==> src/rtl/spw_pkg.sv <==
// spw_pkg: SpaceWire transmit character constants and character builders
package spw_pkg;
    // control codes stored as {c1,c0}; c0 is the first code bit on the line
    localparam logic [1:0] C_FCT = 2'b00;
    localparam logic [1:0] C_EOP = 2'b10;
    localparam logic [1:0] C_EEP = 2'b01;
    localparam logic [1:0] C_ESC = 2'b11;
    localparam int LEN_CTRL = 4;
    localparam int LEN_NULL = 8;
    localparam int LEN_DATA = 10;
    localparam int LEN_TIME = 14;
    localparam int MAX_CREDIT = 56;
    localparam int CREDIT_STEP = 8;
    localparam int FCT_PEND_MAX = 7;
    typedef enum logic {IDLE, SHIFT} tx_state_e;
    typedef enum logic [2:0] {SEL_NONE, SEL_TIME, SEL_FCT, SEL_NCHAR, SEL_NULL} tx_sel_e;
    // bit0 is sent first; hist is the parity of the previous character's payload
    function automatic logic [3:0] ctrl_char(input logic hist, input logic [1:0] code);
        return {code, 1'b1, hist};
    endfunction
    function automatic logic [9:0] data_char(input logic hist, input logic [7:0] d);
        return {d, 1'b0, ~hist};
    endfunction
endpackage

==> src/rtl/spw_tx_bitclk.sv <==
// spw_tx_bitclk: bit-period divider, one-cycle bit_tick every TX_DIV+1 cycles
module spw_tx_bitclk #(
    parameter int TX_DIV = 9
) (
    input  logic pclk,
    input  logic resetn,
    input  logic enable_tx,
    output logic bit_tick
);
    localparam int W = (TX_DIV < 1) ? 1 : $clog2(TX_DIV + 1);
    logic [W-1:0] div_q;
    assign bit_tick = resetn && enable_tx && (div_q == W'(TX_DIV));
    // free-running period counter, held at zero while the transmitter is off
    always_ff @(posedge pclk) begin
        if (!resetn || !enable_tx) div_q <= '0;
        else div_q <= bit_tick ? '0 : div_q + W'(1);
    end
endmodule

==> src/rtl/spw_tx_encoder.sv <==
// spw_tx_encoder: SpaceWire character selection, parity and DS serialisation
module spw_tx_encoder
    import spw_pkg::*;
#(
    parameter int TX_DIV = 9,
    parameter int MAX_CREDIT = spw_pkg::MAX_CREDIT
) (
    input  logic       pclk,
    input  logic       resetn,
    input  logic       enable_tx,
    input  logic       send_null_tx,
    input  logic       send_fct_tx,
    input  logic       rx_got_fct,
    input  logic       fct_req,
    input  logic       tick_in,
    input  logic [7:0] time_in,
    input  logic       tx_valid,
    input  logic [8:0] tx_data,
    output logic       tx_ready,
    output logic       tx_credit_error,
    output logic [5:0] credit,
    output logic       dout,
    output logic       sout
);
    logic        bit_tick, clr, shift_on, nbit, credit_ovf;
    tx_state_e   state_q;
    tx_sel_e     sel;
    logic [13:0] sh_q, ld_vec;
    logic [3:0]  rem_q, ld_len;
    logic        dout_q, sout_q, hist_q, ld_hist, err_q, tpend_q, tpend_d;
    logic [5:0]  credit_q, credit_d;
    logic [6:0]  credit_add;
    logic [2:0]  fpend_q, fpend_d;
    logic [7:0]  time_q, time_d;

    spw_tx_bitclk #(.TX_DIV(TX_DIV)) u_bitclk (
        .pclk(pclk), .resetn(resetn), .enable_tx(enable_tx), .bit_tick(bit_tick)
    );

    assign clr = !resetn || !enable_tx;
    assign shift_on = (state_q == SHIFT) && (rem_q != 4'd0);
    assign sel = (!bit_tick || shift_on) ? SEL_NONE :
                 (tpend_q && send_fct_tx) ? SEL_TIME :
                 (fpend_q != 3'd0 && send_fct_tx) ? SEL_FCT :
                 (tx_valid && credit_q != 6'd0 && send_fct_tx) ? SEL_NCHAR :
                 send_null_tx ? SEL_NULL : SEL_NONE;
    assign tx_ready = (sel == SEL_NCHAR);
    assign nbit = shift_on ? sh_q[0] : ld_vec[0];

    // character image, length and resulting parity history for the selected char
    always_comb begin
        ld_vec = '0;
        ld_len = 4'd0;
        ld_hist = hist_q;
        case (sel)
            SEL_TIME: begin
                ld_vec = {data_char(1'b0, time_q), ctrl_char(hist_q, C_ESC)};
                ld_len = 4'(LEN_TIME);
                ld_hist = ^time_q;
            end
            SEL_FCT: begin
                ld_vec = {10'd0, ctrl_char(hist_q, C_FCT)};
                ld_len = 4'(LEN_CTRL);
                ld_hist = 1'b0;
            end
            SEL_NCHAR: begin
                ld_vec = tx_data[8] ? {10'd0, ctrl_char(hist_q, tx_data[0] ? C_EEP : C_EOP)}
                                    : {4'd0, data_char(hist_q, tx_data[7:0])};
                ld_len = tx_data[8] ? 4'(LEN_CTRL) : 4'(LEN_DATA);
                ld_hist = tx_data[8] ? 1'b1 : ^tx_data[7:0];
            end
            SEL_NULL: begin
                ld_vec = {6'd0, ctrl_char(1'b0, C_FCT), ctrl_char(hist_q, C_ESC)};
                ld_len = 4'(LEN_NULL);
                ld_hist = 1'b0;
            end
            default: ;
        endcase
    end

    // credit arithmetic: +8 unless it would overflow, -1 per N-char loaded
    assign credit_add = {1'b0, credit_q} + 7'(CREDIT_STEP);
    assign credit_ovf = rx_got_fct && (credit_add > 7'(MAX_CREDIT));
    assign credit_d = credit_q + ((rx_got_fct && !credit_ovf) ? 6'(CREDIT_STEP) : 6'd0)
                      - (tx_ready ? 6'd1 : 6'd0);
    assign fpend_d = (fct_req && sel != SEL_FCT && fpend_q != 3'(FCT_PEND_MAX)) ? fpend_q + 3'd1 :
                     (!fct_req && sel == SEL_FCT) ? fpend_q - 3'd1 : fpend_q;
    assign tpend_d = tick_in || (tpend_q && sel != SEL_TIME);
    assign time_d = tick_in ? time_in : time_q;

    // serialiser: load a new character or shift the current one on each bit tick
    always_ff @(posedge pclk) begin
        if (clr) begin
            state_q <= IDLE;
            sh_q <= '0;
            rem_q <= '0;
            dout_q <= 1'b0;
            sout_q <= 1'b0;
            hist_q <= 1'b0;
        end else if (bit_tick && (shift_on || sel != SEL_NONE)) begin
            state_q <= SHIFT;
            dout_q <= nbit;
            sout_q <= sout_q ^ (nbit == dout_q);
            sh_q <= shift_on ? sh_q >> 1 : ld_vec >> 1;
            rem_q <= shift_on ? rem_q - 4'd1 : ld_len - 4'd1;
            hist_q <= ld_hist;
        end else if (bit_tick) begin
            state_q <= IDLE;
        end
    end

    // credit, FCT and time-code bookkeeping
    always_ff @(posedge pclk) begin
        if (clr) begin
            credit_q <= '0;
            err_q <= 1'b0;
            fpend_q <= '0;
            tpend_q <= 1'b0;
            time_q <= '0;
        end else begin
            credit_q <= credit_d;
            err_q <= credit_ovf;
            fpend_q <= fpend_d;
            tpend_q <= tpend_d;
            time_q <= time_d;
        end
    end

    assign dout = dout_q;
    assign sout = sout_q;
    assign credit = credit_q;
    assign tx_credit_error = err_q;
endmodule
==> config.mk <==
export PLATFORM = ihp-sg13g2
export DESIGN_NAME = spw_tx_encoder
export DESIGN_NICKNAME = d
export VERILOG_FILES = /design/src/rtl/spw_pkg.sv /design/src/rtl/spw_tx_bitclk.sv /design/src/rtl/spw_tx_encoder.sv
export SDC_FILE = /design/constraint.sdc
export NUM_CORES = 1
export LEC_CHECK = 0
export BUFFER_PORTS_ARGS = -buffer_cell sg13g2_buf_1
export CAP_MARGIN = 15
export CORE_ASPECT_RATIO = 2
export CORE_MARGIN = 20
export CORE_UTILIZATION = 35
export DETAILED_ROUTE_END_ITERATION = 6
export MAX_ROUTING_LAYER = Metal4
export PLACE_DENSITY_LB_ADDON = 0.2
export SLEW_MARGIN = 20
export SYNTH_ARGS = -nofsm -noshare
export SYNTH_HDL_FRONTEND = slang
export SYNTH_SLANG_ARGS = --single-unit
==> constraint.sdc <==
create_clock -name pclk -period 1.5 [get_ports pclk]
set_input_delay 0.375 -clock pclk [delete_from_list [all_inputs] [get_ports pclk]]
set_output_delay 0.375 -clock pclk [all_outputs]
set_load 0.02 [all_outputs]
==> metrics.csv, run 1 <==
stage;metric;value;unit
synthesis;Synth Instances;320;
clocking;Clk pin slew, worst setup/hold paths;0.03;ns
timing;final hold violations;0;
min_path;Hold Crit Class;reg -> reg;
critical_path;crit path DAT;1.07;ns
timing;setup slack after layout;0.0563;ns
timing;worst-margin pin slew;0.229;ns
critical_path;Critical-path top delay cell;or4_1;
routing;Pre-antenna DRT Iters;4;
synthesis;Synth top area share;0.417;
timing;max-fanout violation count;0;
routing;WL/cell;23.2;um
timing;fin. max-slew vios;0;
critical_path;crit-path cells;or4_1 -> buf_1 -> nor2_2 -> nand4_1 -> inv_2 -> buf_8;
synthesis;synth unique cells;37;
status;outcome;complete, no violations;
place;Final GP Congestion;0.629;
routing;Routed Antenna Nets;0;
grt;largest net degree at the start of global routing;9;
grt;first-pass GRT wire length;17.5;mm
routing;Routed Metal3 length;4.07;mm
clocking;CTS Hold Bufs;0;
critical_path;R2R setup slack;0.06;ns
place;Buffers on Ports;35;
critical_path;Worst Path Class, Setup;reg -> out;
clocking;CTS root buffer;buf_8;
floorplanning;Starting Density;0.364;
pwr;PwrDens;390;nW/um^2
layout;area of the multi-input gates;2710;um^2
synthesis;most numerous cell in the Yosys netlist;dfrbpq_1;
synthesis;average size of a mapped cell;16.2;um^2
clocking;H-Tree Depth;3;
layout;Final nets;496;
layout;Fillers;909;
critical_path;top cell family by delay on the critical path;simple AND/OR/NAND/NOR gates;
place;Place WS;-0.130;ns
timing;Slew headroom;0.909;
timing;Setup-failing EPs final;0;
floorplanning;die area;26700;um^2
layout;final cell area excluding filler cells;6510;um^2
place;hpwl dp;8.67;mm
timing;Layout Skew;0.00286;ns
timing;Max Clk Rate;693;MHz
synthesis;Synth Flop Type;dfrbpq_1;
grt;grt total ovfl;0;
pwr;peak supply drop;15.1;mV
grt;vias in the first global route;2699;
synthesis;post-synthesis compound-gate area fraction;0.158;
floorplanning;Die Width;126;um
synthesis;XOR/XNOR Fraction of Synth Area;0.0589;
critical_path;Req. time, crit path;1.12;ns
routing;routed wl Metal4;320;um
routing;DRC viols;0;
routing;DR top layer;Metal4;
critical_path;worst stage delay on the critical path;0.25;ns
synthesis;simple-gate share of the synthesized area;0.293;
clocking;CTS tree;built;
grt;Global Route Usage Sum;0.0816;
timing;final worst path period share;0.962;
clocking;clk buf depth;2;
layout;Seq. cell area;2160;um^2
clocking;Clock Latency Late Sink;0.18;ns
clocking;Num Clock Sinks;44;
synthesis;top cell type by total area after synthesis;dfrbpq_1;
pwr;Tot Pwr;2.54;mW
grt;initial antenna violation count;0;
layout;area delta synth->final;25.9;%
routing;Vias/cell;5.71;
floorplanning;die height;212;um
floorplanning;CORE AREA;14200;um^2
timing;Final min period;1.44;ns
layout;share of cells above drive strength 1;0.155;
pwr;Pleak;502;nW
timing;Hold Slack;0.293;ns
routing;initial DRC count;143;
routing;Vias;2696;
floorplanning;tapcell count;0;
clocking;total CTS buffers;9;
place;DP Area;6130;um^2
critical_path;CP Capture Type;output pin;
synthesis;Synth Register Bits;44;
flow_run;total of max-cap violations;0;
synthesis;synthesized cell area;5170;um^2
synthesis;synth top area cells;dfrbpq_1 42%, xnor2_1 4.8%, a21oi_1 4.2%, o21ai_1 3.5%, nand2_1 3.4%;
synthesis;Yosys Warn Count;1;
critical_path;Worst Setup Start Kind;flop;
synthesis;post-synthesis sequential area ratio;0.417;
synthesis;top cells by count, synth;44 x dfrbpq_1, 24 x a21oi_1, 24 x nand2_1;
floorplanning;FP Rows;44;
critical_path;crit path max fanout;4;
timing;RSZ-0062 raised after global routing;true;
floorplanning;Ports;36;
synthesis;mux cell area share after synthesis;0.00702;
layout;# diodes;0;
routing;Post-Route WL;10.9;mm
routing;WL Metal2;6.55;mm
critical_path;buffers plus inverters on the worst setup path;3;
synthesis;largest family of logic cells by synthesized area;simple AND/OR/NAND/NOR gates;
layout;final core utilization;0.458;
-- layout by cell type, fill, tap and decap left out, types with 3 or more instances in the layout --
master	instances
xor2_1	4
nand3b_1	3
buf_1	92
nand2b_1	11
inv_1	12
a22oi_1	11
nand3_1	7
a21oi_2	11
or4_1	6
buf_8	17
and2_1	9
dfrbpq_1	42
nor3_2	11
a221oi_1	8
nand4_1	7
nor2_1	9
buf_2	18
nor3_1	14
tiehi	44
and3_1	12
a21oi_1	24
or2_1	5
nor4_1	6
xnor2_1	17
nor4_2	5
and4_1	4
o21ai_1	20
nand2_1	24
-- logic make-up (layout without fill, tap and decap cells) --
| kind of cell | Yosys count | count (layout) |
|---|---|---|
| and+or+nand+nor | 144 | 144 |
| DFF | 44 | 44 |
| muxes | 2 | 2 |
| xor gates and xnor gates | 21 | 21 |
| AOI/OAI and AO/OA | 76 | 76 |
| other | 1 | 44 |
| buffers and inverters | 32 | 141 |
-- metrics by stage --
step                instances  setup TNS (ns)
global placement          452           -1.54
CTS                       467               0
floorplan                 363         -0.0574
global route              472          -0.199
finish                    472               0
detailed placement        452           -1.97
-- worst register-to-register path, stage delays in order, from the launching register on --
cell and delay (ns):
dfrbpq_1 0.19, nor4_2 0.13, buf_2 0.13, a21oi_1 0.11
or3_1 0.19, a221oi_1 0.16, buf_2 0.14, buf_1 0.09
nand4_1 0.11, nand4_1 0.06
-- path summary, 6_finish.rpt --
check / endpoint / start / depth (start not counted)
hold / removal: sh_q[5] / sh_q[5] / 2
setup reg to reg: sout / credit[1] / 9
setup / recovery: tx_ready / fpend_q[0] / 6
hold reg to reg: sh_q[5] / sh_q[5] / 2
-- layer usage --
layer,up-vias,track usage
Metal1,1447,-
Metal5,-,-
Metal4,0,0.000175
Metal2,1197,0.170
Metal3,52,0.0759
-- timing repair --
action	4_1_cts	5_1_grt
setup endpoints to repair	3	20
setup buffers	2	5
pin swaps	2	14
gates resized for setup	2	15
-- report_power, final --
part	internal, mW	switching (mW)	total [mW]
Sequential	1.60	0.00603	1.61
Combinational	0.0624	0.0908	0.153
Clock	0.449	0.327	0.776
Total	2.12	0.424	2.54
-- cell type report --
class,count,area share
Clock buffer,9,0.0326
Inverter,9,0.00780
Multi-Input combinational cell,243,0.417
Timing Repair Buffer,119,0.159
Tie cell,44,0.0491
Sequential cell,44,0.332
Clock inverter,4,0.00334
-- flip-flops by register name, indices dropped and copies added, names as in the netlist --
name	cells
tpend_q	1
sout	1
u_bitclk.div_q	4
hist_q	1
sh_q	13
dout	1
tx_credit_error	1
rem_q	4
time_q	8
state_q	1
fpend_q	3
credit	6
No activity file was read; power rests on OpenSTA's default activity.
==> run 2, diff against run 1 <==
--- a/config.mk
+++ b/config.mk
@@ -10,9 +10,10 @@
 export CORE_ASPECT_RATIO = 2
 export CORE_MARGIN = 20
 export CORE_UTILIZATION = 35
+export CTS_CLUSTER_DIAMETER = 80
 export DETAILED_ROUTE_END_ITERATION = 6
 export MAX_ROUTING_LAYER = Metal4
-export PLACE_DENSITY_LB_ADDON = 0.2
+export PLACE_DENSITY_LB_ADDON = 0.08
 export SLEW_MARGIN = 20
 export SYNTH_ARGS = -nofsm -noshare
 export SYNTH_HDL_FRONTEND = slang
==> run 2 against run 1 <==
Sequential share of layout area is 0.41 points lower. Via count is 0.26% lower. Register-to-register slack got worse by 0.02 ns. Clock skew is 0.00073 ns higher. Total power decreased by 0.18%. Clock power shrank 1%. Sequential power barely moved. Die area is the same. Count of clock-buffer cells in the layout stayed put. Routed wire length up 2.8%. Worst setup slack lost 0.017 ns. Maximum frequency shrank 1.1%.
==> metrics.csv, run 2 (synthesis results as in run 1) <==
stage;metric;value;unit
status;outcome;complete, no violations;
layout;final core utilization;0.464;
critical_path;FF-to-FF End;sout;
routing;DRC viols;0;
pwr;sw power;0.418;mW
grt;Global Route Usage Sum;0.0850;
clocking;Num Clock Sinks;44;
critical_path;Critical-path top delay cell;or4_1;
timing;Max Clk Rate;685;MHz
timing;Slew headroom;0.898;
critical_path;crit-path cells;or4_1 -> buf_8 -> nand2_2 -> nand4_1 -> inv_2 -> buf_1 -> a221oi_1 -> buf_2 -> mux2_1 -> nand4_1;
critical_path;crit path max fanout;4;
layout;largest register by flop count;sh_q;
pwr;Clock Power Share;0.303;
critical_path;crit path DAT;1.51;ns
grt;grt total ovfl;0;
floorplanning;FP Rows;44;
routing;Vias/cell;5.59;
grt;initial antenna violation count;0;
place;Buffers on Ports;35;
pwr;combinational share of power;0.061;
critical_path;Req. time, crit path;1.55;ns
layout;# diodes;0;
layout;share of cells above drive strength 1;0.162;
pwr;Switching Share;0.165;
layout;Fillers;922;
floorplanning;die height;212;um
layout;Final nets;505;
timing;fin. max-slew vios;0;
routing;Post-Route WL;11.2;mm
timing;Layout Skew;0.00359;ns
timing;Final min period;1.46;ns
clocking;H-Tree Depth;3;
pwr;PwrDens;384;nW/um^2
floorplanning;die area;26700;um^2
routing;Pre-antenna DRT Iters;4;
layout;area delta synth->final;27.5;%
timing;final worst path period share;0.973;
pwr;sequential share of power;0.636;
grt;largest net degree at the start of global routing;9;
grt;first-pass GRT wire length;18.0;mm
routing;Vias;2689;
routing;WL/cell;23.4;um
critical_path;critical path's most frequent cell;nand4_1;
critical_path;crit path from;rem_q[3];
grt;vias in the first global route;2671;
place;Place WS;-0.0974;ns
timing;setup TNS;0;ns
critical_path;R2R setup slack;0.04;ns
place;hpwl dp;8.99;mm
critical_path;Reg-to-Reg Start;rem_q[3];
layout;most common cell after layout, fill and taps aside;buf_1;
timing;Setup-failing EPs final;0;
routing;Routed Antenna Nets;0;
layout;area of the multi-input gates;2710;um^2
clocking;CTS tree;built;
place;Final GP Congestion;0.621;
min_path;Hold Crit Class;reg -> reg;
floorplanning;Die Width;126;um
timing;setup slack after layout;0.0398;ns
layout;max FFs per register;13;
floorplanning;CORE AREA;14200;um^2
timing;RSZ-0062 raised after global routing;true;
pwr;Tot Pwr;2.53;mW
timing;max-fanout violation count;0;
layout;most frequent cells in the layout;98 x buf_1, 44 x tiehi, 41 x dfrbpq_1;
critical_path;Reg2Reg Depth;10;
pwr;Pleak;496;nW
clocking;Clock Latency Late Sink;0.18;ns
floorplanning;tapcell count;0;
flow_run;total of max-cap violations;0;
place;DP Area;6190;um^2
critical_path;Worst Path Class, Setup;reg -> reg;
layout;Seq. cell area;2160;um^2
critical_path;CP Capture Type;flop;
critical_path;worst stage delay on the critical path;0.26;ns
pwr;peak supply drop;2.73;mV
clocking;clk buf depth;2;
critical_path;Worst Setup Start Kind;flop;
timing;final hold violations;0;
clocking;CTS root buffer;buf_8;
layout;final cell area excluding filler cells;6600;um^2
clocking;Clk pin slew, worst setup/hold paths;0.03;ns
clocking;total CTS buffers;9;
floorplanning;Ports;36;
floorplanning;Starting Density;0.364;
pwr;Internal Power;2.12;mW
critical_path;Critical Path End;sout;
timing;worst-margin pin slew;0.257;ns
routing;initial DRC count;202;
[run 2: critical path, delay by kind of cell, from the launching register on]
| family | cells | cell delay, ns |
|---|---|---|
| compound gates | 1 | 0.08 |
| mux | 1 | 0.14 |
| flops | 1 | 0.18 |
| simple gates | 4 | 0.57 |
| buf+inv | 4 | 0.36 |
[run 2: cell type report]
cell class	count	share of cell area
Inverter	9	0.00798
Clock buffer	9	0.0322
Timing Repair Buffer	128	0.170
Tie cell	44	0.0484
Sequential cell	44	0.328
Multi-Input combinational cell	243	0.411
Clock inverter	4	0.00330
[run 2: routing by layer]
metal   wire (um)  up-vias  track usage
Metal5          0        -            -
Metal1          -     1474            -
Metal3       3980       48       0.0753
Metal2       7020     1167        0.183
Metal4        240        0            0
[run 2: worst min-delay path by stage]
| stage | startpoint | end | slack [ns] | cells past startpoint |
|---|---|---|---|---|
| 2_1_floorplan | sh_q[0] | sh_q[0] | 0.27 | 2 |
| 3_3_place_gp | sh_q[4] | sh_q[4] | 0.28 | 2 |
| 3_5_place_dp | sh_q[1] | sh_q[1] | 0.29 | 2 |
| 4_1_cts | sh_q[1] | sh_q[1] | 0.29 | 2 |
| 5_1_grt | sh_q[4] | sh_q[4] | 0.31 | 2 |
| 6_report | sh_q[1] | sh_q[1] | 0.29 | 2 |
[run 2: through the flow]
step / cells / hold WS, ns
after floorplan: 363 / 0.268
after global placement: 456 / 0.282
after detailed placement: 456 / 0.285
after CTS: 470 / 0.294
after global routing: 481 / 0.312
final: 481 / 0.292
[run 2: power by group through the flow]
stage / clock network, mW / logic (mW) / registers, mW
floorplan: 0 / 0.0925 / 1.63
global placement: 0 / 0.152 / 1.63
detailed placement: 0 / 0.152 / 1.63
CTS: 0.796 / 0.153 / 1.61
global route: 0.837 / 0.177 / 1.61
finish: 0.768 / 0.156 / 1.61
[run 2: what timing repair did]
action / CTS / global route
hold buffers: 0 / 0
setup endpoints to repair: 1 / 20
pin swaps: 2 / 12
gates cloned: 0 / 0
setup buffers: 1 / 11
gates resized for setup: 1 / 18
==> run 3, diff against run 2 <==
--- a/config.mk
+++ b/config.mk
@@ -17,4 +17,5 @@
 export SLEW_MARGIN = 20
 export SYNTH_ARGS = -nofsm -noshare
 export SYNTH_HDL_FRONTEND = slang
+export SYNTH_HIERARCHICAL = 1
 export SYNTH_SLANG_ARGS = --single-unit
==> constraint.sdc (replaced) <==
create_clock -name pclk -period 1.3 [get_ports pclk]
set_input_delay 0.325 -clock pclk [delete_from_list [all_inputs] [get_ports pclk]]
set_output_delay 0.325 -clock pclk [all_outputs]
set_load 0.02 [all_outputs]
==> run 3 against run 2 <==
The flow now finishes with violations (setup timing). Worst hold slack better by 0.0082 ns. Die area is 4.9% lower. Flip-flop and latch count stayed put. Global-route usage is 0.13 points lower. Clock power is 16% higher. Largest cell class unchanged.
==> metrics.csv, run 3 <==
stage;metric;value;unit
layout;# diodes;0;
layout;Final nets;512;
synthesis;post-synthesis sequential area ratio;0.446;
timing;Final min period;1.60;ns
floorplanning;die area;25400;um^2
timing;Setup-failing EPs final;31;
timing;Max Clk Rate;625;MHz
critical_path;Worst Path Class, Setup;in -> reg;
pwr;peak supply drop;3.94;mV
grt;initial antenna violation count;0;
min_path;Hold Crit Class;reg -> reg;
synthesis;Synth Register Bits;44;
clocking;CTS root buffer;buf_8;
status;violated checks;setup timing;
layout;largest register by flop count;sh_q;
critical_path;Critical-path top delay cell;nor4_2;
synthesis;top cell type by total area after synthesis;dfrbpq_1;
clocking;total CTS buffers;9;
layout;most common cell after layout, fill and taps aside;buf_1;
place;Buffers on Ports;35;
clocking;CTS Hold Bufs;0;
critical_path;Worst Setup Start Kind;primary input;
timing;RSZ-0062 raised after global routing;true;
layout;share of cells above drive strength 1;0.143;
grt;Global Route Usage Sum;0.0837;
clocking;Clk pin slew, worst setup/hold paths;0.03;ns
routing;Vias/cell;5.27;
status;outcome;finished, violations left;
synthesis;Yosys Warn Count;4;
layout;most frequent cells in the layout;111 x buf_1, 44 x dfrbpq_1, 44 x tiehi;
critical_path;crit path max fanout;8;
floorplanning;tapcell count;0;
floorplanning;FP Rows;43;
routing;Post-Route WL;10.6;mm
place;Final GP Congestion;0.650;
timing;Hold Slack;0.300;ns
place;Place WS;-0.505;ns
place;hpwl dp;8.33;mm
synthesis;synth unique cells;33;
floorplanning;CORE AREA;13400;um^2
clocking;CTS tree;built;
critical_path;Req. time, crit path;1.35;ns
timing;fin. max-slew vios;0;
timing;final worst path period share;1.23;
floorplanning;Die Width;123;um
layout;area delta synth->final;35.2;%
clocking;clk buf depth;2;
layout;max FFs per register;13;
critical_path;worst stage delay on the critical path;0.16;ns
timing;worst-margin pin slew;0.256;ns
pwr;PwrDens;448;nW/um^2
pwr;Pleak;449;nW
timing;setup slack after layout;-0.299;ns
synthesis;most numerous cell in the Yosys netlist;dfrbpq_1;
routing;Vias;2573;
flow_run;total of max-cap violations;0;
floorplanning;die height;206;um
timing;final hold violations;0;
timing;setup TNS;-6.69;ns
timing;max-fanout violation count;0;
floorplanning;Starting Density;0.360;
grt;largest net degree at the start of global routing;9;
synthesis;synth top area cells;dfrbpq_1 45%, a21oi_1 7.3%, nand2_1 5.1%, xnor2_1 5.1%, a221oi_1 3.9%;
timing;Layout Skew;0.00523;ns
synthesis;top cells by count, synth;44 x dfrbpq_1, 39 x a21oi_1, 34 x nand2_1;
routing;initial DRC count;88;
clocking;H-Tree Depth;3;
critical_path;crit path DAT;1.65;ns
routing;Routed Antenna Nets;0;
synthesis;Synth Instances;311;
critical_path;critical path's most frequent cell;a21o_1;
critical_path;crit-path cells;buf_1 -> nand2_2 -> nor4_2 -> buf_2 -> inv_2 -> a21o_1 -> a221oi_1 -> buf_2 -> nor4_2 -> a21o_1 -> buf_8 -> buf_8 -> a21o_1 -> a21oi_2;
timing;Slew headroom;0.898;
critical_path;CP Capture Type;flop;
synthesis;synthesized cell area;4830;um^2
grt;first-pass GRT wire length;16.5;mm
layout;final core utilization;0.487;
routing;WL/cell;21.6;um
routing;DRC viols;0;
floorplanning;Ports;36;
clocking;Clock Latency Late Sink;0.18;ns
synthesis;average size of a mapped cell;15.5;um^2
clocking;Num Clock Sinks;44;
synthesis;Synth top area share;0.446;
routing;Pre-antenna DRT Iters;4;
grt;vias in the first global route;2588;
grt;grt total ovfl;0;
synthesis;Synth Flop Type;dfrbpq_1;
[run 3: cells by family after synthesis]
| group | synth area share |
|---|---|
| other | 0.00300 |
| AO/OA/AOI/OAI | 0.196 |
| AND/OR/NAND/NOR | 0.238 |
| buffers and inverters | 0.0559 |
| XOR/XNOR | 0.0571 |
| flip-flops | 0.446 |
| multiplexers | 0.00375 |
[run 3: timing repair]
action / in CTS / in global routing
endpoints found under the setup margin: 31 / 32
gates cloned: 0 / 0
setup buffers: 19 / 6
pin swaps: 19 / 12
gates resized for setup: 41 / 15
[run 3: worst paths after layout]
path | from | to | slack (ns) | cells past startpoint
min reg2reg | sh_q[5] | sh_q[5] | 0.30 | 2
min | sh_q[5] | sh_q[5] | 0.30 | 2
max | enable_tx | dout | -0.30 | 14
max reg2reg | u_bitclk/div_q[2] | dout | -0.28 | 13
[run 3: layout make-up]
type / instances / area [um^2]
clock inverters: 4 / 21.8
tie cells: 44 / 319
inverters: 12 / 67.1
flip-flops and latches: 44 / 2160
multi-input cells: 237 / 2530
clock buffers: 9 / 212
fillers: 859 / 6880
repair buffers: 138 / 1230
[run 3: critical path: cells and delay by family]
family	cells	cell delay, ns
buffers and inverters	6	0.54
AOI/OAI and AO/OA	5	0.52
and+or+nand+nor	3	0.26
[run 3: metrics by stage]
| step | area [um^2] | total power, mW | instances |
|---|---|---|---|
| after global routing | 6540 | 3.03 | 488 |
| after global placement | 5870 | 2.04 | 459 |
| final | 6540 | 2.93 | 488 |
| after floorplan | 5140 | 1.98 | 353 |
| after CTS | 6440 | 2.95 | 486 |
| after detailed placement | 5870 | 2.05 | 459 |
[run 3: where the power goes]
part | total (mW) | switching, mW | internal [mW]
clock network | 0.894 | 0.376 | 0.518
logic | 0.177 | 0.104 | 0.0726
registers | 1.86 | 0.00809 | 1.85
total | 2.93 | 0.488 | 2.44
[run 3: metal layers]
| metal | vias up | track usage | wire length (um) |
|---|---|---|---|
| Metal1 | 1432 | - | - |
| Metal2 | 1102 | 0.181 | 6810 |
| Metal3 | 39 | 0.0736 | 3580 |
| Metal4 | 0 | 0 | 167 |
| Metal5 | - | - | 0 |
